[config.mk]
export PLATFORM = ihp-sg13g2
export DESIGN_NAME = fp_op_issue_flat
export DESIGN_NICKNAME = d
export VERILOG_FILES = /design/src/rtl/fpu_pkg.sv /design/src/rtl/op_intf.sv /design/src/rtl/fp_zero_bypass.sv /design/src/rtl/fp_op_issue.sv /design/src/flat_wrapper.sv
export SDC_FILE = /design/constraint.sdc
export NUM_CORES = 1
export LEC_CHECK = 0
export ABC_AREA = 1
export BUFFER_PORTS_ARGS = -buffer_cell sg13g2_buf_1
export CAP_MARGIN = 20
export CORE_MARGIN = 35
export CORE_UTILIZATION = 26
export DETAILED_ROUTE_END_ITERATION = 8
export PLACE_DENSITY = 0.58
export SETUP_SLACK_MARGIN = 0.2
export SYNTH_ARGS = -nofsm -noshare
export SYNTH_HDL_FRONTEND = slang
export SYNTH_SLANG_ARGS = --single-unit
[constraint.sdc]
create_clock -name clk -period 1.2 [get_ports clk]
set_input_delay 0.06 -clock clk [delete_from_list [all_inputs] [get_ports clk]]
set_output_delay 0.06 -clock clk [all_outputs]
set_load 0.02 [all_outputs]
[src/rtl/fpu_pkg.sv]
// Shared bfloat16 types and constants for the FP issue path and its compute unit.
package fpu_pkg;
    localparam int BF16_EXP_W  = 8;
    localparam int BF16_FRAC_W = 7;

    localparam logic [15:0] BF16_POS_ZERO = 16'h0000;
    localparam logic [15:0] BF16_NEG_ZERO = 16'h8000;

    typedef struct packed {
        logic                   sign;
        logic [BF16_EXP_W-1:0]  exp;
        logic [BF16_FRAC_W-1:0] frac;
    } bf16_t;
endpackage

[src/rtl/op_intf.sv]
// Unpacked operand/result bundle between the issue stage and a combinational FP unit.
interface op_intf #(
    parameter int EXP_WIDTH  = 8,
    parameter int FRAC_WIDTH = 7
);
    logic                  op1_sign;
    logic [EXP_WIDTH-1:0]  op1_exp;
    logic [FRAC_WIDTH-1:0] op1_frac;
    logic                  op2_sign;
    logic [EXP_WIDTH-1:0]  op2_exp;
    logic [FRAC_WIDTH-1:0] op2_frac;
    logic                  op3_sign;
    logic [EXP_WIDTH-1:0]  op3_exp;
    logic [FRAC_WIDTH-1:0] op3_frac;

    modport comp_side (
        input  op1_sign, op1_exp, op1_frac, op2_sign, op2_exp, op2_frac,
        output op3_sign, op3_exp, op3_frac
    );

    modport drive_side (
        output op1_sign, op1_exp, op1_frac, op2_sign, op2_exp, op2_frac,
        input  op3_sign, op3_exp, op3_frac
    );
endinterface

[src/rtl/fp_zero_bypass.sv]
// Picks the final result: zero operands bypass the compute unit, which assumes a hidden 1.
module fp_zero_bypass
    import fpu_pkg::*;
#(
    parameter  int EXP_WIDTH  = BF16_EXP_W,
    parameter  int FRAC_WIDTH = BF16_FRAC_W,
    localparam int W          = 1 + EXP_WIDTH + FRAC_WIDTH
) (
    input  logic [W-1:0]          op1,
    input  logic [W-1:0]          op2,
    input  logic                  op3_sign,
    input  logic [EXP_WIDTH-1:0]  op3_exp,
    input  logic [FRAC_WIDTH-1:0] op3_frac,
    output logic [W-1:0]          result
);
    logic op1_zero;
    logic op2_zero;

    // Exponent 0 means zero; subnormal fractions are flushed.
    assign op1_zero = (op1[W-2 -: EXP_WIDTH] == '0);
    assign op2_zero = (op2[W-2 -: EXP_WIDTH] == '0);

    always_comb begin
        result = {op3_sign, op3_exp, op3_frac};
        case ({op1_zero, op2_zero})
            2'b10:   result = op2;
            2'b01:   result = op1;
            2'b11:   result = {op1[W-1] & op2[W-1], {(W-1){1'b0}}};
            default: result = {op3_sign, op3_exp, op3_frac};
        endcase
    end
endmodule

[src/rtl/fp_op_issue.sv]
// Two-stage issue/collect pipeline driving a combinational FP unit over op_intf.
// Handshake: a transfer happens on a rising edge where valid && ready; valid never depends on ready.
module fp_op_issue
    import fpu_pkg::*;
#(
    parameter  int EXP_WIDTH  = BF16_EXP_W,
    parameter  int FRAC_WIDTH = BF16_FRAC_W,
    parameter  int CNT_WIDTH  = 16,
    localparam int W          = 1 + EXP_WIDTH + FRAC_WIDTH
) (
    input  logic                 clk,
    input  logic                 rst_n,
    input  logic                 in_valid,
    output logic                 in_ready,
    input  logic [W-1:0]         in_op1,
    input  logic [W-1:0]         in_op2,
    output logic                 out_valid,
    input  logic                 out_ready,
    output logic [W-1:0]         out_result,
    output logic [CNT_WIDTH-1:0] done_cnt,
    op_intf.drive_side           op_intf
);
    logic         s1_valid;
    logic [W-1:0] s1_op1;
    logic [W-1:0] s1_op2;
    logic         s2_adv;
    logic [W-1:0] sel_result;

    assign s2_adv   = !out_valid || out_ready;
    assign in_ready = !s1_valid || s2_adv;

    // The compute unit only ever sees registered operands, forced to zero when S1 is empty.
    assign op_intf.op1_sign = s1_valid & s1_op1[W-1];
    assign op_intf.op1_exp  = s1_valid ? s1_op1[W-2 -: EXP_WIDTH] : '0;
    assign op_intf.op1_frac = s1_valid ? s1_op1[FRAC_WIDTH-1:0] : '0;
    assign op_intf.op2_sign = s1_valid & s1_op2[W-1];
    assign op_intf.op2_exp  = s1_valid ? s1_op2[W-2 -: EXP_WIDTH] : '0;
    assign op_intf.op2_frac = s1_valid ? s1_op2[FRAC_WIDTH-1:0] : '0;

    fp_zero_bypass #(
        .EXP_WIDTH (EXP_WIDTH),
        .FRAC_WIDTH(FRAC_WIDTH)
    ) u_bypass (
        .op1     (s1_op1),
        .op2     (s1_op2),
        .op3_sign(op_intf.op3_sign),
        .op3_exp (op_intf.op3_exp),
        .op3_frac(op_intf.op3_frac),
        .result  (sel_result)
    );

    always_ff @(posedge clk or negedge rst_n) begin
        if (!rst_n) begin
            s1_valid <= 1'b0;
            s1_op1   <= '0;
            s1_op2   <= '0;
        end else if (in_valid && in_ready) begin
            s1_valid <= 1'b1;
            s1_op1   <= in_op1;
            s1_op2   <= in_op2;
        end else if (s2_adv) begin
            s1_valid <= 1'b0;
        end
    end

    always_ff @(posedge clk or negedge rst_n) begin
        if (!rst_n) begin
            out_valid  <= 1'b0;
            out_result <= '0;
        end else if (s2_adv) begin
            out_valid <= s1_valid;
            if (s1_valid) begin
                out_result <= sel_result;
            end
        end
    end

    always_ff @(posedge clk or negedge rst_n) begin
        if (!rst_n) begin
            done_cnt <= '0;
        end else if (out_valid && out_ready) begin
            done_cnt <= done_cnt + CNT_WIDTH'(1);
        end
    end
endmodule

[src/flat_wrapper.sv]
// flat-port wrapper written by rule: the top's interface ports become plain ports
module fp_op_issue_flat import fpu_pkg::*;
#(
    parameter  int EXP_WIDTH  = BF16_EXP_W,
    parameter  int FRAC_WIDTH = BF16_FRAC_W,
    parameter  int CNT_WIDTH  = 16,
    localparam int W          = 1 + EXP_WIDTH + FRAC_WIDTH
)
  (clk, rst_n, in_valid, in_ready, in_op1, in_op2, out_valid, out_ready, out_result, done_cnt, op_intf_op1_sign, op_intf_op1_exp, op_intf_op1_frac, op_intf_op2_sign, op_intf_op2_exp, op_intf_op2_frac, op_intf_op3_sign, op_intf_op3_exp, op_intf_op3_frac);
  op_intf #(.EXP_WIDTH(EXP_WIDTH), .FRAC_WIDTH(FRAC_WIDTH)) op_intf_i ();
  input  logic clk;
  input  logic rst_n;
  input  logic in_valid;
  output logic in_ready;
  input  logic [W-1:0] in_op1;
  input  logic [W-1:0] in_op2;
  output logic out_valid;
  input  logic out_ready;
  output logic [W-1:0] out_result;
  output logic [CNT_WIDTH-1:0] done_cnt;
  output wire logic [$bits(op_intf_i.op1_sign)-1:0] op_intf_op1_sign;
  output wire logic [$bits(op_intf_i.op1_exp)-1:0] op_intf_op1_exp;
  output wire logic [$bits(op_intf_i.op1_frac)-1:0] op_intf_op1_frac;
  output wire logic [$bits(op_intf_i.op2_sign)-1:0] op_intf_op2_sign;
  output wire logic [$bits(op_intf_i.op2_exp)-1:0] op_intf_op2_exp;
  output wire logic [$bits(op_intf_i.op2_frac)-1:0] op_intf_op2_frac;
  input wire logic [$bits(op_intf_i.op3_sign)-1:0] op_intf_op3_sign;
  input wire logic [$bits(op_intf_i.op3_exp)-1:0] op_intf_op3_exp;
  input wire logic [$bits(op_intf_i.op3_frac)-1:0] op_intf_op3_frac;
  assign op_intf_op1_sign = op_intf_i.op1_sign;
  assign op_intf_op1_exp = op_intf_i.op1_exp;
  assign op_intf_op1_frac = op_intf_i.op1_frac;
  assign op_intf_op2_sign = op_intf_i.op2_sign;
  assign op_intf_op2_exp = op_intf_i.op2_exp;
  assign op_intf_op2_frac = op_intf_i.op2_frac;
  assign op_intf_i.op3_sign = op_intf_op3_sign;
  assign op_intf_i.op3_exp = op_intf_op3_exp;
  assign op_intf_i.op3_frac = op_intf_op3_frac;
  fp_op_issue #(.EXP_WIDTH(EXP_WIDTH), .FRAC_WIDTH(FRAC_WIDTH), .CNT_WIDTH(CNT_WIDTH)) u_core (.clk(clk), .rst_n(rst_n), .in_valid(in_valid), .in_ready(in_ready), .in_op1(in_op1), .in_op2(in_op2), .out_valid(out_valid), .out_ready(out_ready), .out_result(out_result), .done_cnt(done_cnt), .op_intf(op_intf_i));
endmodule
== Word-level counts from Yosys, hierarchy flattened ==
Index checks and enable logic that the tools add are counted.

* Bits in registers: 66
* Latch bits: 0
* Bits in writable memories: 0
* ROM bits: 0
* Input bits: 52
* Output and inout bits: 66
* Memories: 0

* Add/subtract/negate cells: 1
* Multipliers: 0
* Div/mod/pow operators: 0
* Order comparisons: 0
* Equality and inequality tests: 3
* Shift-type cells: 0
* Muxes and demuxes: 7
* Bitwise gates (word level): 3
* Reduce and logical (&&, ||, !) cells: 10

{| class="wikitable"
|+ Operators with widths
! kind !! count
|-
| 16-bit one-hot mux with 3 select lines || 1
|-
| 16-bit by 1-bit adder with 16-bit output, second input constant || 1
|-
| 8-bit logical NOT || 2
|-
| 8-bit two-way mux || 2
|-
| 7-bit two-way mux || 2
|-
| 2-bit == test, second input constant || 2
|-
| 1-bit AND || 3
|-
| 2-bit by 1-bit == test with 1-bit output, second input constant || 1
|-
| 1-bit logical AND || 2
|-
| 1-bit logical NOT || 2
|-
| 1-bit logical OR || 2
|-
| 1-bit two-way mux || 2
|-
| 2-bit AND reduction || 1
|-
| 2-bit nonzero test || 1
|}

== Depth between registers and ports, before layout ==
Gate-level depths: netlist of run 1.

* Depth in word-level cells: 5
* Gate-level depth with buffers: 9
* Mapped depth without buffers: 9

== Modules after synthesis ==
A second synthesis of run 1 with hierarchy kept.

* Cells, all modules: 345
* Area total of the unflattened synthesis: 6007.5 µm²

{| class="wikitable"
|+ Modules (own cells, without submodules)
! module !! times used !! cells an instance !! area an instance (µm²)
|-
| fp_op_issue || 1 || 247 || 5145.6
|-
| fp_zero_bypass || 1 || 98 || 861.8
|}

== Worst setup path after synthesis of run 1 ==
Ideal clock, no wire load.

* Kind: register to register
* Start point: register u_core.out_valid
* End point: register u_core.done_cnt[15]
* Library setup time: 0.124 ns
* Arrival: 1.311 ns
* Required time: 1.076 ns
* Path slack: -0.235 ns
* Stages on the path, launching flop included: 9
* Path buffers: 0
* Period minus slack after synthesis: 1.435 ns
* Path through: dfrbpq_1 > nand2_2 > nor2_2 > nand3_1 > nor3_2 > nand4_1 > nor3_2 > nand3_1 > xnor2_1

* Cells in the longest elaborated chain, start to end: 1

{| class="wikitable"
|+ Ends and longest elaborated chain
! element !! RTL line !! RTL
|-
| start, declared || fp_op_issue.sv:17 || <nowiki>output logic out_valid,</nowiki>
|-
| start signal, assigned || fp_op_issue.sv:71 || <nowiki>out_valid <= s1_valid;</nowiki>
|-
| 1-bit logical AND || fp_op_issue.sv:81 || <nowiki>end else if (out_valid && out_ready) begin</nowiki>
|-
| end signal, assigned || fp_op_issue.sv:82 || <nowiki>done_cnt <= done_cnt + CNT_WIDTH'(1);</nowiki>
|-
| end, declared || fp_op_issue.sv:20 || <nowiki>output logic [CNT_WIDTH-1:0] done_cnt,</nowiki>
|}

Every way passes these cells.
A chain may end at the register's enable or synchronous reset.

== Worst setup path after layout of run 1 ==
Ends and elaborated chain as after synthesis.

==> results of run 1 <==
## cell families after synthesis
| group | Yosys count | synth area share (%) |
|---|---|---|
| AOI/OAI and AO/OA | 70 | 12.4 |
| muxes | 14 | 4.55 |
| buffers and inverters | 93 | 9.56 |
| xor gates and xnor gates | 9 | 2.34 |
| DFF | 66 | 57.9 |
| and+or+nand+nor | 92 | 13.2 |
## cells in the mapped netlist
cell      number  area [µm²]
a22oi_1       28         304
dfrbpq_1      66        3230
nor2b_2        1        12.7
a221oi_1       1        14.5
inv_1         78         425
nand2_2        1        10.9
mux2_1        14         254
o21ai_1        3        27.2
nor2b_1        4        36.3
nand3_1        5        45.4
a21oi_1       38         345
nand2b_1       2        18.1
nor2_2         1        10.9
and2_1         1        9.07
xnor2_1        5        72.6
nand4_1        5        54.4
buf_1         15         109
nand2_1       42         305
nor2_1        28         203
nor3_2         2        32.7
xor2_1         4        58.1
## cell type report
| type | count | area [µm²] |
|---|---|---|
| fillers | 1271 | 11700 |
| flip-flops and latches | 66 | 3260 |
| repair buffers | 257 | 2840 |
| multi-input cells | 185 | 1900 |
| clock buffers | 17 | 749 |
| inverters | 78 | 461 |
| clock inverters | 14 | 76.2 |
## worst max-delay path by stage
stage                                         from                               to  slack (ns)  depth (start not counted)
detailed placement  u_core.done_cnt[3]$_DFFE_PN0P_  u_core.done_cnt[15]$_DFFE_PN0P_       -0.02                          8
global route          u_core.out_valid$_DFFE_PN0P_  u_core.done_cnt[15]$_DFFE_PN0P_       -0.18                          8
finish                u_core.out_valid$_DFFE_PN0P_  u_core.done_cnt[15]$_DFFE_PN0P_       -0.03                          8
floorplan             u_core.out_valid$_DFFE_PN0P_  u_core.done_cnt[15]$_DFFE_PN0P_       -0.19                          8
global placement    u_core.done_cnt[3]$_DFFE_PN0P_  u_core.done_cnt[15]$_DFFE_PN0P_       0.001                          8
CTS                 u_core.done_cnt[2]$_DFFE_PN0P_  u_core.done_cnt[15]$_DFFE_PN0P_      -0.002                          8
## worst min-delay path: cells and delay by family
kind / cells / cell delay [ns]
AOI/OAI and AO/OA: 2 / 0.15
buffers and inverters: 1 / 0.05
## sequential cells by signal, indices dropped and copies added (netlist names)
signal / cells
u_core.done_cnt: 16
u_core.out_result: 16
u_core.s1_op1: 16
u_core.s1_op2: 16
u_core.out_valid: 1
u_core.s1_valid: 1
## stage by stage
| stage | hold WS (ns) | instances | setup slack [ns] | TNS (ns) | utilization, % |
|---|---|---|---|---|---|
| final | 0.0149 | 617 | -0.0270 | -0.0579 | 44.2 |
| after global routing | 0.0142 | 617 | -0.182 | -1.28 | 44.2 |
| after CTS | 0.00521 | 607 | -0.00250 | -0.00250 | 41.9 |
| after detailed placement | 0.240 | 501 | -0.0197 | -0.0224 | 32.4 |
| after global placement | 0.236 | 501 | 0.00124 | 0 | 32.4 |
| after floorplan | 0.157 | 344 | -0.187 | -0.557 | - |
## power groups by stage
stage | sequential, W | clock (W) | combinational [W]
after floorplan | 0.00374 | 0 | 0.000548
after global placement | 0.00363 | 0 | 0.00122
after detailed placement | 0.00363 | 0 | 0.00122
after CTS | 0.00362 | 0.00293 | 0.00143
after global routing | 0.00366 | 0.00303 | 0.00174
final | 0.00363 | 0.00287 | 0.00158
## repair_timing
item,in CTS,in global routing
pin swaps,15,9
setup endpoints to repair,84,82
hold buffers,41,1
endpoints found under the hold margin,41,1
gates cloned,0,0
setup buffers,34,9
gates resized for setup,63,72
## per-layer routing
metal,vias to the layer above,wire length (µm),GRT usage [%]
Metal1,1689,-,-
Metal4,2,274,0.163
Metal5,-,3,0
Metal2,1441,9520,12.1
Metal3,52,7660,7.75
==> metrics.md, run 1 <==
| Metric | Value |
|---|---|
| Status | `complete, but fails checks` |
| Failing checks | `max-fanout violations, negative setup slack` |
| Slew headroom | `roughly nine tenths` |
| Total Power | `0.00808 W` |
| H-tree depth reported by CTS | `4` |
| CTS tree | `built` |
| Sequential Power Share | `44.9%` |
| Nets | `657` |
| Pin count of the biggest net entering global routing | `17` |
| DRT Wirelength | `17500 µm` |
| Starting density of the core | `26.5%` |
| Worst path bufs/invs | `0` |
| Sequential cell area fraction in the yosys report | `57.9%` |
| Commonest non-fill, non-tap cell in the layout | `buf_1` |
| FF-to-FF End | `u_core.done_cnt[15]$_DFFE_PN0P_` |
| Most frequent cells in the layout | `140 x buf_1, 72 x inv_1, 50 x dfrbpq_1` |
| Clock Tree Buf Depth | `2` |
| I/O Buffers | `117` |
| Gpl congestion | `0.542` |
| Sink Count | `66` |
| Count of cell types in the netlist | `21` |
| Antenna Nets Post-Route | `0` |
| Syn Nets | `between 300 and 400` |
| Fin. max-slew vios | `0` |
| Worst r2r path cells | `8` |
| Core box area | `approximately 0.021 mm²` |
| Share of layout cells above drive strength 1 | `between 20 and 25%` |
| Leakage power | `811 nW` |
| Logic pwr share | `19.6%` |
| Setup Viol. Count Final | `4` |
| Worst skew pair latency | `roughly 0.30 ns` |
| Die W | `about 220 µm` |
| Vias in the first global route | `3389` |
| Hold Vio Cnt, Final | `0` |
| # rows | `38` |
| Post-route DRC | `0` |
| First-pass GRT wire length | `25100 µm` |
| Data required time of the critical path | `1.37 ns` |
| Setup crit end kind | `flip-flop` |
| Clock share of power | `a little over a third` |
| Switching Fraction | `23.0%` |
| Critical path, cell by cell | `nand2_2 -> nor2_2 -> nand3_1 -> nor3_2 -> nand4_1 -> nor3_2 -> nand3_1 -> xnor2_1` |
| Clock root cell | `buf_8` |
| Setup CP Type | `flip-flop to flip-flop` |
| Routed wire length per instance | `between 20 and 30 µm` |
| Post-DP HPWL | `about 14000 µm` |
| Cell Area, Synth | `about 0.0056 mm²` |
| Post-DP Area | `0.00682 mm²` |
| Clock buffer count from CTS | `17` |
| Congestion Overflow GR | `0` |
| Fin worst setup slack | `-0.0270 ns` |
| Fmax | `just over 0.8 GHz` |
| Hold-critical path depth | `3` |
| Post-Synthesis Cells | `about 340` |
| Clk slew on worst S/H paths | `0.03 ns` |
| DRT iter0 DRCs | `157` |
| Die height | `217 µm` |
| Hold EP | `u_core.out_result[13]$_DFFE_PN0P_` |
| Cell family with most CP delay | `simple AND/OR/NAND/NOR gates` |
| Final Critical Period | `1.23 ns` |
| Die Area | `approximately 0.047 mm²` |
| IR drop worst, VDD | `35500 µV` |
| CP Max Fanout | `4` |
| Mean Syn Cell Area | `16.2 µm²` |
| Post-synthesis register bit count | `66` |
| Tap Cells | `0` |
| Vias per cell | `5.16` |
| P per Cell Area | `870 mW/mm²` |
| Layout area overhead | `66.4%` |
| Critical Path AT | `1.40 ns` |
| Min-Delay Path Class | `primary input to flip-flop` |
| Worst path slowest cell | `dfrbpq_2` |
| Startpoint types | `flip-flop` |
| Worst-Margin Slew | `about 0.24 ns` |
| Yosys Warn Count | `1` |
| Unrepaired setup endpoints after global routing | `yes` |
| Via count | `approximately 3200` |
| Total track usage | `under 10%` |
| Max-fanout violation count | `1` |
| Net Switching | `approximately 0.0019 W` |
| Final Cell Area | `0.00929 mm²` |
| Final period util | `102%` |
| Number of inserted diodes | `0` |
| Crit path largest cell delay | `about 0.19 ns` |
| MaxCap Viol Count | `0` |
| Internal power | `0.00622 W` |
| Reg2reg start | `u_core.out_valid$_DFFE_PN0P_` |
| Initial antenna violation count | `0` |
| DR pass1 iterations | `4` |
| R2r setup slk | `-0.03 ns` |
| Clock Skew | `a little under 0.009 ns` |
| Hold path start | `op_intf_op3_exp[6]` |
| Ports | `118` |
(Power assumes the default switching activity.)
==> run 2, diff against run 1 <==
--- a/config.mk
+++ b/config.mk
@@ -11,7 +11,7 @@
 export CORE_MARGIN = 35
 export CORE_UTILIZATION = 26
 export DETAILED_ROUTE_END_ITERATION = 8
-export PLACE_DENSITY = 0.58
+export PLACE_DENSITY_LB_ADDON = 0.05
 export SETUP_SLACK_MARGIN = 0.2
 export SYNTH_ARGS = -nofsm -noshare
 export SYNTH_HDL_FRONTEND = slang
==> run 2 against run 1 <==
Net effect: the flow still finishes with violations (max-fanout violations, negative setup slack); final area rose by 5.8%; sequential share of layout area decreased by 2.0 points; global-route usage about the same; routed wire length decreased by 0.30%; fmax up 1.2%; die area unchanged; power up 2.4%; clock power barely moved; combinational power up 15%; critical endpoint unchanged.
==> metrics.md, run 2 (synthesis results as in run 1) <==
| Metric | Value |
|---|---|
| Status | `complete, but fails checks` |
| Failing checks | `max-fanout violations, negative setup slack` |
| Clock buffer count from CTS | `17 (unchanged)` |
| Hold-critical path depth | `3 (unchanged)` |
| Worst skew pair latency | `0.29 ns (about the same)` |
| Data required time of the critical path | `1.37 ns (about the same)` |
| Die Area | `0.0469 mm² (unchanged)` |
| Min-Delay Path Class | `primary input to flip-flop` |
| Clock Tree Buf Depth | `2 (unchanged)` |
| R2r setup slk | `-0.01 ns (about the same)` |
| Congestion Overflow GR | `0 (unchanged)` |
| Final period util | `101% (-1.2 points)` |
| Post-DP HPWL | `13800 µm (+1.1%)` |
| Total Power | `0.00828 W (+2.4%)` |
| Final Critical Period | `1.21 ns (-0.0141 ns)` |
| Initial antenna violation count | `0 (unchanged)` |
| Number of inserted diodes | `0 (unchanged)` |
| Crit path largest cell delay | `0.18 ns (about the same)` |
| Layout area overhead | `76.0%` |
| Clock Skew | `0.00298 ns (-0.00578 ns)` |
| Clk slew on worst S/H paths | `0.03 ns (about the same)` |
| Hold Vio Cnt, Final | `0 (unchanged)` |
| Sink Count | `66 (unchanged)` |
| I/O Buffers | `117 (unchanged)` |
| Hold EP | `u_core.out_result[12]$_DFFE_PN0P_` |
| Worst path slowest cell | `dfrbpq_2` |
| Clock root cell | `buf_8` |
| Setup Viol. Count Final | `3 (-1)` |
| P per Cell Area | `843 mW/mm² (-3.1%)` |
| Worst-Margin Slew | `0.215 ns (-0.0267 ns)` |
| Die height | `217 µm (unchanged)` |
| Unrepaired setup endpoints after global routing | `yes` |
| Worst path bufs/invs | `0 (unchanged)` |
| Ports | `118 (unchanged)` |
| Die W | `217 µm (unchanged)` |
| Fin worst setup slack | `-0.0129 ns (+0.0141 ns)` |
| DR pass1 iterations | `4 (unchanged)` |
| Startpoint types | `flip-flop` |
| Critical Path AT | `1.39 ns (about the same)` |
| Cell family with most CP delay | `simple AND/OR/NAND/NOR gates` |
| Max-fanout violation count | `1 (unchanged)` |
| Metal4 routed WL | `270 µm (-1.5%)` |
| Setup crit end kind | `flip-flop` |
| Leakage power | `787 nW (-2.9%)` |
| CTS tree | `built` |
| Share of layout cells above drive strength 1 | `30.4% (+5.5 points)` |
| Vias in the first global route | `3278 (-3.3%)` |
| Metal3 WL | `7400 µm (-3.3%)` |
| Wl on Metal2 | `9730 µm (+2.2%)` |
| DRT iter0 DRCs | `138 (-12%)` |
| Commonest non-fill, non-tap cell in the layout | `buf_1` |
| Antenna Nets Post-Route | `0 (unchanged)` |
| First-pass GRT wire length | `24900 µm (-0.92%)` |
| CP Max Fanout | `3 (-1)` |
| Gpl congestion | `0.528 (-2.5%)` |
| Via count | `3050 (-4.2%)` |
| Routed wire length per instance | `28.0 µm (-0.94%)` |
| Starting density of the core | `26.5% (unchanged)` |
| Fmax | `0.824 GHz (+1.2%)` |
| Total track usage | `4.88% (about the same)` |
| IR drop worst, VDD | `7440 µV (-79%)` |
| Critical path, cell by cell | `nand2_2 -> nor2_2 -> nand3_1 -> nor3_2 -> nand4_1 -> nor3_2 -> nand3_1 -> xnor2_1` |
| DP Worst Slack | `-0.00860 ns (+0.0111 ns)` |
| Worst r2r path cells | `8 (unchanged)` |
| Vias per cell | `4.91 (-4.8%)` |
| Slew headroom | `91.4% (+1.1 points)` |
| Setup CP Type | `flip-flop to flip-flop` |
| Hold path start | `op_intf_op3_exp[5]` |
| H-tree depth reported by CTS | `4 (unchanged)` |
| DRT Wirelength | `17400 µm (-0.30%)` |
| Fin. max-slew vios | `0 (unchanged)` |
| Reg2reg start | `u_core.out_valid$_DFFE_PN0P_` |
| # rows | `38 (unchanged)` |
| Tap Cells | `0 (unchanged)` |
| FF-to-FF End | `u_core.done_cnt[15]$_DFFE_PN0P_` |
| Most frequent cells in the layout | `147 x buf_1, 53 x inv_1, 52 x dfrbpq_1` |
| Nets | `661 (+0.61%)` |
| Pin count of the biggest net entering global routing | `17 (unchanged)` |
| MaxCap Viol Count | `0 (unchanged)` |
| Core box area | `0.0210 mm² (unchanged)` |
| Post-route DRC | `0 (unchanged)` |
## run 2: cell count changes in the layout (fill, tap and decap cells not counted), sizes merged
cell and change:
buf +2, dlygate4sd3 +2
## run 2: final cells by class
class                      instances  area, µm²
clock buffer                      17        749
clock inverter                    14       76.2
fill                            1285      11200
inverter                          78        495
multi-input combinational        185       1980
sequential                        66       3260
timing repair buffer             261       3260
## run 2: worst reg2reg max path, stage delays in order (launching register included)
cell and delay, ns:
dfrbpq_2 0.18, nand2_2 0.06, nor2_2 0.06, nand3_1 0.12, nor3_2 0.11, nand4_1 0.18, nor3_2 0.14, nand3_1 0.13
xnor2_1 0.11
## run 2: metal layers
layer | vias up | part of all wire, % | GRT usage [%]
Metal5 | - | 0 | 0
Metal4 | 0 | 1.6 | 0
Metal3 | 27 | 43 | 7.62
Metal2 | 1327 | 56 | 12.4
Metal1 | 1696 | - | -
## run 2: per-stage QoR
stage | util [%] | hold WS [ns] | area (µm²) | TNS, ns | instances
after floorplan | - | 0.157 | 5660 | -0.557 | 344
after global placement | 32.8 | 0.238 | 6890 | 0 | 508
after detailed placement | 32.8 | 0.240 | 6890 | -0.0136 | 508
after CTS | 42.4 | 0.00410 | 8910 | 0 | 610
after global routing | 46.7 | 0.00547 | 9820 | -0.776 | 621
final | 46.7 | 0.0170 | 9820 | -0.0178 | 621
## run 2: repair_timing
| item | in CTS | in global routing |
|---|---|---|
| pin swaps | 12 | 16 |
| setup buffers | 27 | 11 |
| endpoints found under the hold margin | 44 | 0 |
| gates resized for setup | 55 | 133 |
| endpoints found under the setup margin | 81 | 82 |
| hold buffers | 44 | 0 |
## run 2: worst max-delay path by stage
stage	startpoint	end	slack [ns]	cells past startpoint
floorplan	u_core.out_valid$_DFFE_PN0P_	u_core.done_cnt[15]$_DFFE_PN0P_	-0.19	8
global placement	u_core.s1_op2[14]$_DFFE_PN0P_	u_core.out_result[12]$_DFFE_PN0P_	0.004	7
detailed placement	u_core.done_cnt[3]$_DFFE_PN0P_	u_core.done_cnt[13]$_DFFE_PN0P_	-0.009	9
CTS	u_core.done_cnt[3]$_DFFE_PN0P_	u_core.done_cnt[15]$_DFFE_PN0P_	0.001	8
global route	u_core.out_valid$_DFFE_PN0P_	u_core.done_cnt[15]$_DFFE_PN0P_	-0.09	8
finish	u_core.out_valid$_DFFE_PN0P_	u_core.done_cnt[15]$_DFFE_PN0P_	-0.01	8
## run 2: power by group
part / total (W) / switching, W / internal (W)
clock: 0.00285 / 0.000821 / 0.00203
sequential: 0.00362 / 0.000162 / 0.00345
combinational: 0.00181 / 0.000898 / 0.000917
total: 0.00828 / 0.00188 / 0.00640
==> run 3, diff against run 2 <==
--- a/config.mk
+++ b/config.mk
@@ -12,6 +12,7 @@
 export CORE_UTILIZATION = 26
 export DETAILED_ROUTE_END_ITERATION = 8
 export PLACE_DENSITY_LB_ADDON = 0.05
+export RECOVER_POWER = 100
 export SETUP_SLACK_MARGIN = 0.2
 export SYNTH_ARGS = -nofsm -noshare
 export SYNTH_HDL_FRONTEND = slang
==> run 3 against run 2 <==
Net effect: the flow still finishes with violations (max-fanout violations, negative setup slack); global-route usage did not move; sequential cell count did not move; clock skew barely moved; hold slack barely moved; register-to-register slack barely moved; routed wire length fell by 0.21%; non-clock buffer count did not move; critical path type unchanged; critical endpoint unchanged.
==> metrics.md, run 3 (synthesis results as in run 1) <==
| Metric | Value |
|---|---|
| First-pass GRT wire length | `24900 µm (unchanged)` |
| FF-to-FF End | `u_core.done_cnt[15]$_DFFE_PN0P_` |
| Internal power | `0.00629 W (-1.6%)` |
| Hold EP | `u_core.out_result[7]$_DFFE_PN0P_` |
| Die Area | `0.0469 mm² (unchanged)` |
| Starting density of the core | `26.5% (unchanged)` |
| Core box area | `0.0210 mm² (unchanged)` |
| Worst r2r path cells | `8 (unchanged)` |
| Final Critical Period | `1.21 ns (+0.000724 ns)` |
| Fmax | `0.824 GHz (about the same)` |
| DR pass1 iterations | `4 (unchanged)` |
| I/O Buffers | `117 (unchanged)` |
| CTS tree | `built` |
| Final period util | `101% (about the same)` |
| DRT iter0 DRCs | `124 (-10%)` |
| DRT Wirelength | `17400 µm (-0.21%)` |
| Share of layout cells above drive strength 1 | `25.4% (-5.0 points)` |
| Status | `complete, but fails checks` |
| Failing checks | `max-fanout violations, negative setup slack` |
| Data required time of the critical path | `1.37 ns (about the same)` |
| Antenna Nets Post-Route | `0 (unchanged)` |
| H-tree depth reported by CTS | `4 (unchanged)` |
| Setup crit end kind | `flip-flop` |
| Vias per cell | `4.96 (+1.0%)` |
| Clock buffer count from CTS | `17 (unchanged)` |
| Startpoint types | `flip-flop` |
| Leakage power | `793 nW (+0.77%)` |
| Worst skew pair latency | `0.29 ns (about the same)` |
| Unrepaired setup endpoints after global routing | `yes` |
| Layout area overhead | `70.2%` |
| Routed wire length per instance | `28.0 µm (-0.21%)` |
| Net Switching | `0.00186 W (-1.2%)` |
| Min-Delay Path Class | `primary input to flip-flop` |
| Clock Skew | `0.00297 ns (-0.00000267 ns)` |
| Hold slack | `0.0168 ns (-0.000185 ns)` |
| CP Max Fanout | `3 (unchanged)` |
| Clock share of power | `34.9% (+0.5 points)` |
| Hold Vio Cnt, Final | `0 (unchanged)` |
| P per Cell Area | `858 mW/mm² (+1.8%)` |
| Die height | `217 µm (unchanged)` |
| Via count | `3082 (+1.0%)` |
| DP Worst Slack | `-0.00860 ns (unchanged)` |
| Post-DP HPWL | `13800 µm (unchanged)` |
| Pin count of the biggest net entering global routing | `17 (unchanged)` |
| Final core utilization | `45.2% (-1.5 points)` |
| MaxCap Viol Count | `0 (unchanged)` |
| Worst-Margin Slew | `0.230 ns (+0.0148 ns)` |
| Critical Path AT | `1.39 ns (about the same)` |
| R2r setup slk | `-0.01 ns (about the same)` |
| Commonest non-fill, non-tap cell in the layout | `buf_1` |
| Hold-critical path depth | `3 (unchanged)` |
| Fin worst setup slack | `-0.0136 ns (-0.000724 ns)` |
| Setup Viol. Count Final | `3 (unchanged)` |
| Max-fanout violation count | `1 (unchanged)` |
| Die W | `217 µm (unchanged)` |
| Sequential Power Share | `44.3% (+0.6 points)` |
| Gpl congestion | `0.528 (unchanged)` |
| Slew headroom | `90.8% (-0.59 points)` |
| Ports | `118 (unchanged)` |
| Initial antenna violation count | `0 (unchanged)` |
| Clock root cell | `buf_8` |
| Tap Cells | `0 (unchanged)` |
| Total track usage | `4.88% (unchanged)` |
| Post-route DRC | `0 (unchanged)` |
| Switching Fraction | `22.8% (+0.073 points)` |
| Clock Tree Buf Depth | `2 (unchanged)` |
| Clk slew on worst S/H paths | `0.03 ns (about the same)` |
| Nets | `661 (unchanged)` |
| Logic pwr share | `20.8% (-1.1 points)` |
| Most frequent cells in the layout | `169 x buf_1, 55 x inv_1, 54 x dfrbpq_1` |
| Reg2reg start | `u_core.out_valid$_DFFE_PN0P_` |
| Fin. max-slew vios | `0 (unchanged)` |
| Setup CP Type | `flip-flop to flip-flop` |
| IR drop worst, VDD | `7470 µV (+0.34%)` |
| Vias in the first global route | `3278 (unchanged)` |
| Hold path start | `op_intf_op3_exp[0]` |
| Number of inserted diodes | `0 (unchanged)` |
| Sink Count | `66 (unchanged)` |
| Congestion Overflow GR | `0 (unchanged)` |
| # rows | `38 (unchanged)` |
run 3: cell types whose count changed in the layout (fill, tap and decap cells not counted), moves of 2 or more:
cell      before  now
nand2_1       12   16
buf_16        23   18
buf_8         39   34
inv_2         39   37
inv_1         53   55
buf_2         19    8
buf_1        147  169
dfrbpq_1      52   54
nand2_2       31   27
dfrbpq_2      14   12
run 3: critical path, cell delays in order, from the launching register on:
cell and delay [ns]:
dfrbpq_2 0.18, nand2_2 0.06, nor2_2 0.06, nand3_1 0.12
nor3_2 0.11, nand4_1 0.18, nor3_2 0.14, nand3_1 0.13
xnor2_1 0.11
run 3: metrics by stage:
| step | cell area, µm² | TNS, ns | instances | total power (W) |
|---|---|---|---|---|
| 2_1_floorplan | 5660 | -0.557 | 344 | 0.00428 |
| 3_3_place_gp | 6890 | 0 | 508 | 0.00488 |
| 3_5_place_dp | 6890 | -0.0136 | 508 | 0.00488 |
| 4_1_cts | 8910 | 0 | 610 | 0.00800 |
| 5_1_grt | 9500 | -1.54 | 621 | 0.00854 |
| 6_report | 9500 | -0.0252 | 621 | 0.00815 |
run 3: worst max-delay path by stage:
stage	from	to	slack (ns)
final	u_core.out_valid$_DFFE_PN0P_	u_core.done_cnt[15]$_DFFE_PN0P_	-0.01
after global placement	u_core.s1_op2[14]$_DFFE_PN0P_	u_core.out_result[12]$_DFFE_PN0P_	0.004
after global routing	u_core.out_valid$_DFFE_PN0P_	u_core.done_cnt[15]$_DFFE_PN0P_	-0.09
after detailed placement	u_core.done_cnt[3]$_DFFE_PN0P_	u_core.done_cnt[13]$_DFFE_PN0P_	-0.009
after CTS	u_core.done_cnt[3]$_DFFE_PN0P_	u_core.done_cnt[15]$_DFFE_PN0P_	0.001
after floorplan	u_core.out_valid$_DFFE_PN0P_	u_core.done_cnt[15]$_DFFE_PN0P_	-0.19
run 3: timing repair:
| action | CTS | global route |
|---|---|---|
| gates resized for setup | 55 | 133 |
| hold buffers | 44 | 0 |
| endpoints found under the hold margin | 44 | 0 |
| pin swaps | 12 | 16 |
| setup buffers | 27 | 11 |
| setup endpoints to repair | 81 | 82 |
run 3: layer usage:
layer / global-route usage [%] / routed length [µm]
Metal5: 0 / 0
Metal3: 7.62 / 7400
Metal2: 12.4 / 9650
Metal4: 0 / 317
run 3: cell type report:
type	instances	area (µm²)
Multi-Input combinational cell	185	1970
Clock buffer	17	749
Clock inverter	14	76.2
Inverter	78	492
Sequential cell	66	3260
Timing Repair Buffer	261	2960
Fill cell	1321	11500
run 3: power groups by stage:
| stage | combinational [W] | clock (W) | sequential (W) |
|---|---|---|---|
| 4_1_cts | 0.00148 | 0.00292 | 0.00361 |
| 3_3_place_gp | 0.00127 | 0 | 0.00361 |
| 3_5_place_dp | 0.00126 | 0 | 0.00362 |
| 5_1_grt | 0.00188 | 0.00301 | 0.00365 |
| 2_1_floorplan | 0.000548 | 0 | 0.00374 |
| 6_report | 0.00169 | 0.00285 | 0.00361 |
